[config.mk]
export PLATFORM = asap7
export DESIGN_NAME = mem_stage
export DESIGN_NICKNAME = d
export VERILOG_FILES = /design/src/rtl/mem_stage.sv
export SDC_FILE = /design/constraint.sdc
export NUM_CORES = 1
export LEC_CHECK = 0
export BUFFER_PORTS_ARGS = -buffer_cell BUFx2_ASAP7_75t_R
export CAP_MARGIN = 5
export CELL_PAD_IN_SITES_DETAIL_PLACEMENT = 0
export CELL_PAD_IN_SITES_GLOBAL_PLACEMENT = 2
export CORE_ASPECT_RATIO = 1.5
export CORE_MARGIN = 1.2
export CORE_UTILIZATION = 35
export CORNER = BC
export DETAILED_ROUTE_END_ITERATION = 12
export HOLD_SLACK_MARGIN = 6.0
export PLACE_DENSITY_LB_ADDON = 0.15
export SETUP_SLACK_MARGIN = 5.0
export SYNTH_ARGS = -nofsm -noshare
export SYNTH_HDL_FRONTEND = slang
export SYNTH_SLANG_ARGS = --single-unit
[constraint.sdc]
# times in ps, capacitances in fF
create_clock -name clk -period 387 [get_ports clk]
set_input_delay 38.7 -clock clk [delete_from_list [all_inputs] [get_ports clk]]
set_output_delay 38.7 -clock clk [all_outputs]
set_load 10 [all_outputs]
[src/rtl/mem_stage.sv]
// mem_stage: memory-access pipeline stage.
// Merges internal data-memory and external-bus load data, owns the MEM/WB
// register, and runs the external-read request/acknowledge FSM with timeout.
// The upstream pipeline stalls while an external load is outstanding.
module mem_stage #(
  parameter int unsigned TIMEOUT_CYCLES = 16,
  parameter logic [31:0] TIMEOUT_DATA   = 32'hDEADBEEF,
  parameter int unsigned CNT_W          = 5
) (
  input  logic        clk,
  input  logic        nReset,
  input  logic        flush,
  input  logic        ReadAccess,
  input  logic [7:0]  address,
  input  logic        RegWrite_Mem,
  input  logic        MemtoReg_Mem,
  input  logic        MemRead_Mem,
  input  logic [4:0]  Waddr_Mem,
  input  logic [31:0] Wdata_Mem,
  input  logic [1:0]  mhartID_Mem,
  input  logic [31:0] currentPC_Mem,
  input  logic [31:0] dmem_rdata,
  input  logic        ext_ack,
  input  logic [31:0] ext_rdata,
  output logic        ext_req,
  output logic [7:0]  ext_addr,
  output logic        stall,
  output logic        bus_err,
  output logic        RegWrite_WB,
  output logic [4:0]  Waddr_WB,
  output logic [31:0] Wdata_WB,
  output logic [1:0]  mhartID_WB,
  output logic [31:0] currentPC_WB
);

  typedef enum logic [1:0] {
    ST_IDLE,
    ST_WAIT,
    ST_DONE
  } state_t;

  state_t           r_state;
  logic             r_ext_pend;
  logic [7:0]       r_ext_addr;
  logic             r_ext_req;
  logic             r_bus_err;
  logic [CNT_W-1:0] r_cnt;
  logic [31:0]      r_cap;

  logic             r_regwrite_wb;
  logic [4:0]       r_waddr_wb;
  logic [31:0]      r_wdata_wb;
  logic [1:0]       r_hart_wb;
  logic [31:0]      r_pc_wb;

  logic             w_stall;
  logic [31:0]      w_wb_data;
  logic             w_unused;

  // MemRead is carried through the interface only; the writeback select follows MemtoReg.
  assign w_unused = MemRead_Mem;

  // Stall while a latched external request has not yet been handed to WB.
  always_comb begin
    w_stall = (r_state == ST_WAIT) || ((r_state == ST_IDLE) && r_ext_pend);
  end

  // Writeback data select: ALU result, internal memory, or captured external data.
  always_comb begin
    w_wb_data = Wdata_Mem;
    if (MemtoReg_Mem) begin
      w_wb_data = r_ext_pend ? r_cap : dmem_rdata;
    end
  end

  // Latch the EX-stage external-read request; frozen together with the pipeline.
  always_ff @(posedge clk or negedge nReset) begin
    if (!nReset) begin
      r_ext_pend <= 1'b0;
      r_ext_addr <= '0;
    end else if (!w_stall) begin
      r_ext_pend <= ReadAccess & ~flush;
      r_ext_addr <= address;
    end
  end

  // External-read FSM: request, wait for ack or timeout, then release to WB.
  always_ff @(posedge clk or negedge nReset) begin
    if (!nReset) begin
      r_state   <= ST_IDLE;
      r_ext_req <= 1'b0;
      r_bus_err <= 1'b0;
      r_cnt     <= '0;
      r_cap     <= '0;
    end else begin
      r_bus_err <= 1'b0;
      case (r_state)
        ST_IDLE: begin
          if (r_ext_pend) begin
            r_state   <= ST_WAIT;
            r_ext_req <= 1'b1;
            r_cnt     <= '0;
          end
        end
        ST_WAIT: begin
          if (ext_ack) begin
            r_cap     <= ext_rdata;
            r_ext_req <= 1'b0;
            r_state   <= ST_DONE;
          end else if (r_cnt == CNT_W'(TIMEOUT_CYCLES - 1)) begin
            r_cap     <= TIMEOUT_DATA;
            r_ext_req <= 1'b0;
            r_bus_err <= 1'b1;
            r_state   <= ST_DONE;
          end else begin
            r_cnt <= r_cnt + CNT_W'(1);
          end
        end
        ST_DONE: begin
          r_state <= ST_IDLE;
        end
        default: begin
          r_state <= ST_IDLE;
        end
      endcase
    end
  end

  // MEM/WB pipeline register; a stall inserts a bubble and holds the payload.
  always_ff @(posedge clk or negedge nReset) begin
    if (!nReset) begin
      r_regwrite_wb <= 1'b0;
      r_waddr_wb    <= '0;
      r_wdata_wb    <= '0;
      r_hart_wb     <= '0;
      r_pc_wb       <= '0;
    end else if (w_stall) begin
      r_regwrite_wb <= 1'b0;
    end else begin
      r_regwrite_wb <= RegWrite_Mem;
      r_waddr_wb    <= Waddr_Mem;
      r_wdata_wb    <= w_wb_data;
      r_hart_wb     <= mhartID_Mem;
      r_pc_wb       <= currentPC_Mem;
    end
  end

  assign ext_req      = r_ext_req;
  assign ext_addr     = r_ext_addr;
  assign stall        = w_stall;
  assign bus_err      = r_bus_err;
  assign RegWrite_WB  = r_regwrite_wb;
  assign Waddr_WB     = r_waddr_wb;
  assign Wdata_WB     = r_wdata_wb;
  assign mhartID_WB   = r_hart_wb;
  assign currentPC_WB = r_pc_wb;

endmodule

==> impl_results.md, run 1 <==
- Worst rel slew slack: 26.7%
- Clk_skew: 4.39 ps
- R2R Path End: Wdata_WB[9]$_DFFE_PN0N_
- Crit path capture type: output port
- Synth async-reset ratio: 100%
- Die area: approximately 330 um^2
- Synth Register Bits: 122
- Finished Layout Cells: 1288
- Detailed Route WL: roughly 2.4 mm
- Critical Path, Cell by Cell: INVx1 > AO21x2 > INVx2 > BUFx2
- FF+latch area: between 40 and 50 um^2
- Footprint of the multi-input gates: 31.7 um^2
- Number of global-route vias before repair: 7351
- Crit path from: r_state[1]$_DFFE_PN0P_
- Row Count: 70
- R2r worst-path depth: 5
- H-tree depth: 4
- PD cells: 26400 mW/mm^2
- Worst reg-to-reg setup slack: around 130 ps
- Final period util: 69.7%
- Area leader, netlist: DFFASRHQNx1
- Largest net degree at the start of global routing: 84
- ANT cells: 0
- Clock Root Buffer: BUFx4
- Clk Latency, worst-skew pair: about 63 ps
- Slowest-stage cell, CP: DFFASRHQNx1
- Initial drt markers: 141
- Io pins: 234
- Clk buf depth: 2
- GR Overflow Total: 0
- Design area: roughly 130 um^2
- Worst Hold Class: primary input to register
- Number of routed nets with antenna violations: 0
- Max-Cap Viols: 0
- Pwr Total: roughly 3.4 mW
- Largest stage delay, worst path: 50 ps
- Status: finished, final reports clean
- Kind of critical path: register to output port
- Area Growth Syn to Fin: 50.2%
- Gp weighted congestion: 0.564
- Yosys top cell area share: 53.4%
- DR vias: 7449
- Post-CTS Setup Bufs: 0
- Hold buffer count at CTS: 184
- Placed Instances: 1067
- Finish-stage setup viols: 0
- M2 WL: 873 um
- Share of cells above drive strength 1: 49.8%
- Die W: 15.2 um
- Mapped Cells: 607
- Req. time, crit path: 348 ps
- # DRC: 0
- YS warnings: 1
- Clock Sinks: 122
- DRT Pass-1 Iters: 4
- First-pass GRT wire length: approximately 3.8 mm
- Vias/cell: between 5 and 6
- Total Routing Usage GR: under 10%
- Slew @ Worst Pin: between 200 and 250 ps
- Max Slew Vio Count: 0
- PortBufs: roughly 230
- Synthesized area per cell: 0.143 um^2
- # resized after CTS: 0
- Worst EP arrival: ~230 ps
- Initial core utilization: between 30% and 40%
- Clock transition at the registers of the reported paths: around 11 ps
- Final core occ: between 50 and 60%
- CTS tree: built
- Die height: 21.7 um
- DR WL M4: 238 um
- Ys flop type: DFFASRHQNx1
- Peak supply drop: 0.00739 V
- Number of CTS-inserted buffers: 17
- Filler instances: 1375
- Dpl hpwl: around 1.8 mm
- Minimum clock period: 270 ps
- Count leader, synth: INVx1
- Fmax: about 3.7 GHz
- Final hold viol count: 0
- Area after DPL: 110 um^2
- Fin nets: 1288
- M3 WL: 1.14 mm
- Capture point of the worst path: stall
- Mapped cell area: 86.6 um^2
- Critical Path Source Type: register
- Leak pwr: 62.6 nW
- Unrepaired setup endpoints after global routing: no
- Synth area leaders: DFFASRHQNx1 53%, AND2x2 7.1%, AO21x1 7.0%, INVx1 6.3%, AOI22x1 4.2%
- Setup TNS: 0 ps
- R2r startpoint: r_state[1]$_DFFE_PN0P_
- Std-Cell Core Area: 242 um^2
- Routed length per instance: 1.88 um
- Synth top cells by count: 125 x INVx1, 122 x DFFASRHQNx1, 70 x AND2x2
- CP max FO: 24
- Sequential area share after synthesis: between 50% and 60%
- Cell variety after synth: 26
-- cell type report --
type	instances	share of cell area (%)
flip-flops and latches	122	35.5
repair buffers	430	24.4
well taps	140	3.14
inverters	126	4.25
multi-input cells	318	24.3
clock inverters	3	0.190
tie cells	122	4.10
clock buffers	27	4.04
-- worst max-delay path: cells and delay by family, from the launching register on --
kind,cells,cell delay [ps]
DFF,1,50
AOI/OAI and AO/OA,1,25
buffers and inverters,3,85
-- power breakdown --
group	total (mW)	switching, mW	internal, mW
Clock	0.575	0.194	0.381
Sequential	0.956	0.133	0.823
Combinational	1.90	1.19	0.717
Total	3.43	1.51	1.92
-- registers in the layout (all words and copies together) (netlist names) --
register      flops
ext_req           1
Wdata_WB         32
mhartID_WB        2
RegWrite_WB       1
r_cap            32
bus_err           1
r_ext_pend        1
r_cnt             5
currentPC_WB     32
r_state           2
ext_addr          8
Waddr_WB          5
-- metrics by stage --
stage | hold slack, ps | setup WS (ps)
CTS | 6.70 | 116
detailed placement | 38.3 | 116
global placement | 38.0 | 119
finish | 8.79 | 117
floorplan | 21.8 | 205
global route | 6.15 | 108
-- logic make-up after synthesis --
group,synth area share (%)
and+or+nand+nor,16.5
DFF,53.4
other,0.0505
AOI/OAI and AO/OA,20.1
buffers and inverters,10.0
-- worst min path at each step --
| stage | from | to | slack, ps | cells past startpoint |
|---|---|---|---|---|
| 2_1_floorplan | nReset | RegWrite_WB$_DFF_PN0_ | 22 | 0 |
| 3_3_place_gp | Wdata_WB[5]$_DFFE_PN0N_ | Wdata_WB[5]$_DFFE_PN0N_ | 38 | 1 |
| 3_5_place_dp | Wdata_WB[8]$_DFFE_PN0N_ | Wdata_WB[8]$_DFFE_PN0N_ | 38 | 1 |
| 4_1_cts | Wdata_Mem[19] | Wdata_WB[19]$_DFFE_PN0N_ | 7 | 3 |
| 5_1_grt | Wdata_Mem[29] | Wdata_WB[29]$_DFFE_PN0N_ | 6 | 3 |
| 6_report | Wdata_Mem[19] | Wdata_WB[19]$_DFFE_PN0N_ | 9 | 3 |
-- metal layers --
layer	part of all wire [%]	vias up	track usage, %
M1	-	2879	-
M2	36	4001	18.7
M3	47	436	17.7
M4	9.8	133	3.38
M5	7.2	0	4.64
M6	0	0	0
M7	0	-	0
-- layout by cell type (no fill, tap or decap), types with 6 or more instances in the layout --
cell,synthesis,final
BUFx3,5,7
BUFx10,0,16
DFFASRHQNx1,122,122
AO32x1,9,9
OR3x1,33,33
OA211x2,31,31
NAND2x1,15,15
AO21x1,69,69
OAI21x1,16,16
TIEHIx1,1,122
NOR2x1,33,33
BUFx2,32,423
BUFx12,0,6
AOI22x1,25,25
AND2x2,70,70
INVx1,125,125
Note: power is estimated with default switching activity, not from simulation.
==> run 2, diff against run 1 <==
--- a/config.mk
+++ b/config.mk
@@ -11,7 +11,7 @@
 export CELL_PAD_IN_SITES_GLOBAL_PLACEMENT = 2
 export CORE_ASPECT_RATIO = 1.5
 export CORE_MARGIN = 1.2
-export CORE_UTILIZATION = 35
+export CORE_UTILIZATION = 29
 export CORNER = BC
 export DETAILED_ROUTE_END_ITERATION = 12
 export HOLD_SLACK_MARGIN = 6.0
==> constraint.sdc (replaced) <==
# times in ps, capacitances in fF
create_clock -name clk -period 235 [get_ports clk]
set_input_delay 23.5 -clock clk [delete_from_list [all_inputs] [get_ports clk]]
set_output_delay 23.5 -clock clk [all_outputs]
set_load 10 [all_outputs]
==> run 2 against run 1 <==
Against the previous run:
- register-to-register slack got worse by 120 ps
- wire length increased by 7.7%
- critical endpoint is now Wdata_WB[9]$_DFFE_PN0N_
- critical path type is now register to register
- utilization decreased by 4.5 points
- die area increased by 18%
- largest power group unchanged
- first-iteration DRC count decreased by 41%
- total power increased by 75%
- clock-buffer cell count decreased by 2
==> impl_results.md, run 2 (synthesis results as in run 1) <==
- Status: finished, final reports clean
- Worst EP arrival: 271 ps (+40 ps)
- Critical Path Source Type: register
- Setup TNS: 0 ps (unchanged)
- DRT Pass-1 Iters: 4 (unchanged)
- ANT cells: 0 (unchanged)
- Max-Cap Viols: 0 (unchanged)
- Clock transition at the registers of the reported paths: 11 ps (about the same)
- Pint: 3.42 mW (+78%)
- Minimum clock period: 225 ps
- Most frequent cells in the layout: 597 x BUFx2, 124 x INVx1, 122 x DFFASRHQNx1, 122 x TIEHIx1, 70 x AND2x2
- Number of CTS-inserted buffers: 17 (unchanged)
- Clk_skew: 3.02 ps (-1.38 ps)
- GR Util M4: 3.45% (+0.064 points)
- Share of cells above drive strength 1: 56.7% (+6.9 points)
- R2r startpoint: r_state[1]$_DFFE_PN0P_
- Slowest-stage cell, CP: OA211x2
- Kind of critical path: register to register
- Finish-stage setup viols: 0 (unchanged)
- Detailed Route WL: 2.61 mm (+7.7%)
- Fin nets: 1473 (+14%)
- Number of routed nets with antenna violations: 0 (unchanged)
- Register share of total power: 26.1% (-1.7 points)
- Comb pwr share: 59.3% (+3.9 points)
- Max Slew Vio Count: 0 (unchanged)
- M2 Usage GRT: 17.3% (-1.3 points)
- Fmax: 4.45 GHz
- Slew @ Worst Pin: 125 ps (-109 ps)
- Clock Sinks: 122 (unchanged)
- Pwr Total: 6.00 mW (+75%)
- Io pins: 234 (unchanged)
- DR vias: 8140 (+9.3%)
- Critical Path, Cell by Cell: INVx2 > AO21x2 > BUFx6f > OA211x2 > AOI21x1
- Crit path from: r_state[1]$_DFFE_PN0P_
- Worst Hold Class: primary input to register
- Initial drt markers: 83 (-41%)
- Gr busiest metal: M2
- Unrepaired setup endpoints after global routing: no
- Final hold viol count: 0 (unchanged)
- NetSw: 2.58 mW (+70%)
- Peak supply drop: 0.00924 V (+25%)
- # DRC: 0 (unchanged)
- Std-Cell Core Area: 292 um^2 (+21%)
- Clock Root Buffer: BUFx4
- PD cells: 41700 mW/mm^2 (+58%)
- GR Util M3: 15.4% (-2.2 points)
- Crit path capture type: register
- Dpl hpwl: 1.80 mm (+2.3%)
- Commonest non-fill, non-tap cell in the layout: BUFx2
- GR Overflow Total: 0 (unchanged)
- First-pass GRT wire length: 3.88 mm (+2.6%)
- CP max FO: 79 (+230%)
- Initial core utilization: 29.7% (-6.1 points)
- CTS tree: built
- PortBufs: 232 (unchanged)
- Req. time, crit path: 281 ps (-67 ps)
- Clk buf depth: 2 (unchanged)
- Clk Latency, worst-skew pair: 62 ps (about the same)
- Die area: 389 um^2 (+18%)
- Clock group share of total power: 14.6% (-2.1 points)
- Leak pwr: 71.3 nW (+14%)
- Row Count: 77 (+10%)
- Total Routing Usage GR: 8.09% (-0.91 points)
- Min-delay src: currentPC_Mem[5]
- Number of global-route vias before repair: 7270 (-1.1%)
- Area Growth Syn to Fin: 66.1%
- Worst rel slew slack: 60.8% (+34 points)
- H-tree depth: 4 (unchanged)
- Largest stage delay, worst path: 58 ps (+8 ps)
- Sw Share: 43.0% (-1.1 points)
- Gp weighted congestion: 0.543 (-3.8%)
- Largest net degree at the start of global routing: 80 (-4.8%)
- Die height: 23.6 um (+8.8%)
- Vias/cell: 5.49 (-5.1%)
- Routed length per instance: 1.76 um (-6.4%)
- Die W: 16.5 um (+8.3%)
- Final period util: about 96%
==> run 2: changes by cell type in the layout (fill, tap and decap cells not counted), moves of 2 or more <==
cell    delta
BUFx2    +174
BUFx12     -3
BUFx8      +2
BUFx3      +2
BUFx6f     +9
==> run 2: worst max-delay path: cells and delay by family, from the launching register on <==
kind,cells,cell delay (ps)
flops,1,45
buf+inv,2,40
compound gates,3,93
==> run 2: power groups by stage <==
stage	registers [mW]	logic (mW)	clock network, mW
after global routing	1.59	3.70	0.926
after detailed placement	1.59	3.07	0
after floorplan	1.55	2.53	0
after global placement	1.58	3.07	0
after CTS	1.57	3.43	0.894
final	1.57	3.55	0.877
==> run 2: through the flow <==
step / instances / setup WS (ps) / utilization, % / hold slack [ps] / cell area, um^2
after detailed placement: 1090 / 17.9 / 38.4 / 30.4 / 112
after global placement: 1090 / 18.5 / 38.4 / 31.1 / 112
after floorplan: 728 / 53.4 / - / 6.60 / 91.9
after global routing: 1483 / 5.73 / 49.3 / 6.07 / 144
after CTS: 1343 / 10.1 / 45.8 / -28.0 / 134
final: 1483 / 10.1 / 49.3 / 9.65 / 144
==> run 2: cell type report <==
class                           instances  area, um^2
Fill cell                            1746         148
Sequential cell                       122        46.2
Multi-Input combinational cell        318        31.7
Timing Repair Buffer                  615        45.7
Tie cell                              122        5.34
Tap cell                              154        4.49
Clock buffer                           25        4.84
Inverter                              126        5.57
Clock inverter                          1      0.0729
==> run 2: what timing repair did <==
action,in CTS,in global routing
gates resized for setup,4,2
pin swaps,0,0
setup buffers,1,0
hold endpoints to repair,149,57
setup endpoints to repair,1,1
hold buffers,226,140
==> run 2: worst paths after layout <==
check	slack, ps	cells after the start	to
max in group asynchronous	171	5	r_cap[21]$_DFFE_PN0P_
worst min-delay path	10	5	currentPC_WB[5]$_DFFE_PN0N_
worst max register to register	10	5	Wdata_WB[9]$_DFFE_PN0N_
worst max-delay path	10	5	Wdata_WB[9]$_DFFE_PN0N_
min in group asynchronous	12	5	currentPC_WB[28]$_DFFE_PN0N_
worst min register to register	38	1	Wdata_WB[4]$_DFFE_PN0N_
==> run 2: layer usage <==
layer | up-vias | wire length, um
M1 | 3245 | -
M3 | 427 | 1210
M4 | 124 | 249
M2 | 4344 | 1000
M7 | - | 0
M6 | 0 | 0
M5 | 0 | 145
==> run 3, diff against run 2 <==
==> constraint.sdc (replaced) <==
# times in ps, capacitances in fF
create_clock -name clk -period 235 [get_ports clk]
set_input_delay 47 -clock clk [delete_from_list [all_inputs] [get_ports clk]]
set_output_delay 47 -clock clk [all_outputs]
set_load 10 [all_outputs]
==> run 3 against run 2 <==
Against the previous run:
- register-to-register slack improved by 3 ps
- maximum frequency is 1.2% higher
- clock power grew 5.0%
- clock skew hardly changed
- critical path depth unchanged
- global-route usage down 0.21 points
- critical path type unchanged
==> impl_results.md, run 3 (synthesis results as in run 1) <==
- Fin nets: 1265 (-14%)
- Die W: 16.5 um (unchanged)
- Number of CTS-inserted buffers: 17 (unchanged)
- Detailed Route WL: 2.53 mm (-3.1%)
- Final period util: 94.5% (-1.2 points)
- Clk buf depth: 2 (unchanged)
- Number of global-route vias before repair: 6800 (-6.5%)
- ANT cells: 0 (unchanged)
- Minimum clock period: 222 ps (-2.70 ps)
- Clock Sinks: 122 (unchanged)
- Routed length per instance: 1.98 um (+12%)
- Initial drt markers: 135 (+63%)
- Finish-stage setup viols: 0 (unchanged)
- Finished Layout Cells: 1279 (-14%)
- Worst Hold Class: primary input to register
- Placed Instances: 1091 (+0.092%)
- Leak pwr: 62.3 nW (-13%)
- R2r startpoint: r_state[1]$_DFFE_PN0P_
- H-tree depth: 4 (unchanged)
- Filler instances: 1689 (-3.3%)
- Number of routed nets with antenna violations: 0 (unchanged)
- Initial core utilization: 29.7% (unchanged)
- Worst rel slew slack: 63.2% (+2.4 points)
- PD cells: 43500 mW/mm^2 (+4.3%)
- Most frequent cells in the layout: 386 x BUFx2, 124 x INVx1, 122 x DFFASRHQNx1, 122 x TIEHIx1, 70 x AND2x2
- Io pins: 234 (unchanged)
- Die area: 389 um^2 (unchanged)
- Row Count: 77 (unchanged)
- Slowest-stage cell, CP: OA211x2
- PortBufs: 232 (unchanged)
- Hold slack: 10.6 ps (+0.963 ps)
- DR vias: 7265 (-11%)
- Crit path capture type: register
- CP max FO: 79 (unchanged)
- Clk Latency, worst-skew pair: 62 ps (about the same)
- Dpl hpwl: 1.83 mm (+1.8%)
- Die height: 23.6 um (unchanged)
- Area Growth Syn to Fin: 49.2%
- Worst reg-to-reg setup slack: 13 ps (+3 ps)
- Peak supply drop: 0.00866 V (-6.3%)
- Max-Cap Viols: 0 (unchanged)
- Status: finished, final reports clean
- First-pass GRT wire length: 3.77 mm (-2.9%)
- Unrepaired setup endpoints after global routing: no
- Max Slew Vio Count: 0 (unchanged)
- Final hold viol count: 0 (unchanged)
- Vias/cell: 5.68 (+3.5%)
- R2R Path End: Wdata_WB[9]$_DFFE_PN0N_
- Std-Cell Core Area: 292 um^2 (unchanged)
- Slew @ Worst Pin: 118 ps (-7.70 ps)
- Worst EP arrival: 268 ps (-3 ps)
- Clk_skew: 3.00 ps (-0.0188 ps)
- Largest stage delay, worst path: 55 ps (-3 ps)
- Fmax: 4.50 GHz (+1.2%)
- Kind of critical path: register to register
- Commonest non-fill, non-tap cell in the layout: BUFx2
- # DRC: 0 (unchanged)
- Clock transition at the registers of the reported paths: 11 ps (about the same)
- Area after DPL: 112 um^2 (about the same)
- Capture point of the worst path: Wdata_WB[9]$_DFFE_PN0N_
- Critical Path Source Type: register
- DRT Pass-1 Iters: 3 (-1)
- Critical Path, Cell by Cell: INVx2 > AO21x2 > BUFx10 > OA211x2 > AOI21x1
- CTS tree: built
- Gp weighted congestion: 0.534 (-1.5%)
- Design area: 129 um^2 (-10%)
- Pwr Total: 5.62 mW (-6.3%)
- GR Overflow Total: 0 (unchanged)
- Largest net degree at the start of global routing: 80 (unchanged)
- Share of cells above drive strength 1: 48.9% (-7.8 points)
- Total Routing Usage GR: 7.88% (-0.21 points)
- R2r worst-path depth: 5 (unchanged)
- Clock Root Buffer: BUFx4
- Crit path from: r_state[1]$_DFFE_PN0P_
- Setup TNS: 0 ps (unchanged)
- Req. time, crit path: 281 ps (about the same)
## run 3: where the power goes
group | switching [mW] | leakage (nW) | total, mW | internal [mW]
Sequential | 0.210 | 14.2 | 1.57 | 1.36
Clock | 0.329 | 4.89 | 0.921 | 0.592
Combinational | 1.96 | 43.2 | 3.13 | 1.17
Total | 2.50 | 62.3 | 5.62 | 3.12
## run 3: final cells by class
| class | count | area [um^2] | share of cell area [%] |
|---|---|---|---|
| timing repair buffer | 407 | 30.6 | 23.7 |
| inverter | 126 | 5.58 | 4.32 |
| tie | 122 | 5.34 | 4.13 |
| clock buffer | 26 | 4.97 | 3.85 |
| sequential | 122 | 46.2 | 35.8 |
| multi-input combinational | 318 | 31.7 | 24.5 |
| tap | 154 | 4.49 | 3.47 |
| clock inverter | 4 | 0.321 | 0.248 |
## run 3: stage by stage
| stage | util (%) | setup slack (ps) |
|---|---|---|
| after floorplan | - | 45.4 |
| after global placement | 38.4 | 18.0 |
| after detailed placement | 38.4 | 16.6 |
| after CTS | 43.8 | 10.7 |
| after global routing | 44.3 | 6.73 |
| final | 44.3 | 12.9 |
## run 3: what timing repair did
| action | 4_1_cts | 5_1_grt |
|---|---|---|
| hold endpoints to repair | 119 | 19 |
| hold buffers | 135 | 19 |
| setup endpoints to repair | 1 | 3 |
| setup buffers | 3 | 1 |
| resized for setup | 7 | 2 |
| pin swaps | 0 | 1 |
| gates cloned | 0 | 0 |
## run 3: worst min path at each step
stage	startpoint	endpoint	slack [ps]	cells after the start
floorplan	nReset	RegWrite_WB$_DFF_PN0_	30	0
global placement	Wdata_WB[31]$_DFFE_PN0N_	Wdata_WB[31]$_DFFE_PN0N_	38	1
detailed placement	Wdata_WB[31]$_DFFE_PN0N_	Wdata_WB[31]$_DFFE_PN0N_	38	1
CTS	currentPC_Mem[2]	currentPC_WB[2]$_DFFE_PN0N_	6	3
global route	currentPC_Mem[13]	currentPC_WB[13]$_DFFE_PN0N_	6	3
finish	currentPC_Mem[7]	currentPC_WB[7]$_DFFE_PN0N_	11	3
## run 3: worst max-delay path, delay by kind of cell (launching register included)
kind | cells | cell delay, ps
AO/OA/AOI/OAI | 3 | 90
flip-flops | 1 | 45
buffers and inverters | 2 | 36
## run 3: routing by layer
layer | GRT usage (%) | vias to the layer above | routed length, um | share of wire (%)
M7 | 0 | - | 0 | 0
M6 | 0 | 0 | 0 | 0
M5 | 3.85 | 2 | 165 | 6.5
M4 | 3.25 | 136 | 217 | 8.6
M3 | 14.5 | 369 | 1130 | 44
M2 | 17.4 | 3925 | 1020 | 40
M1 | - | 2833 | - | -
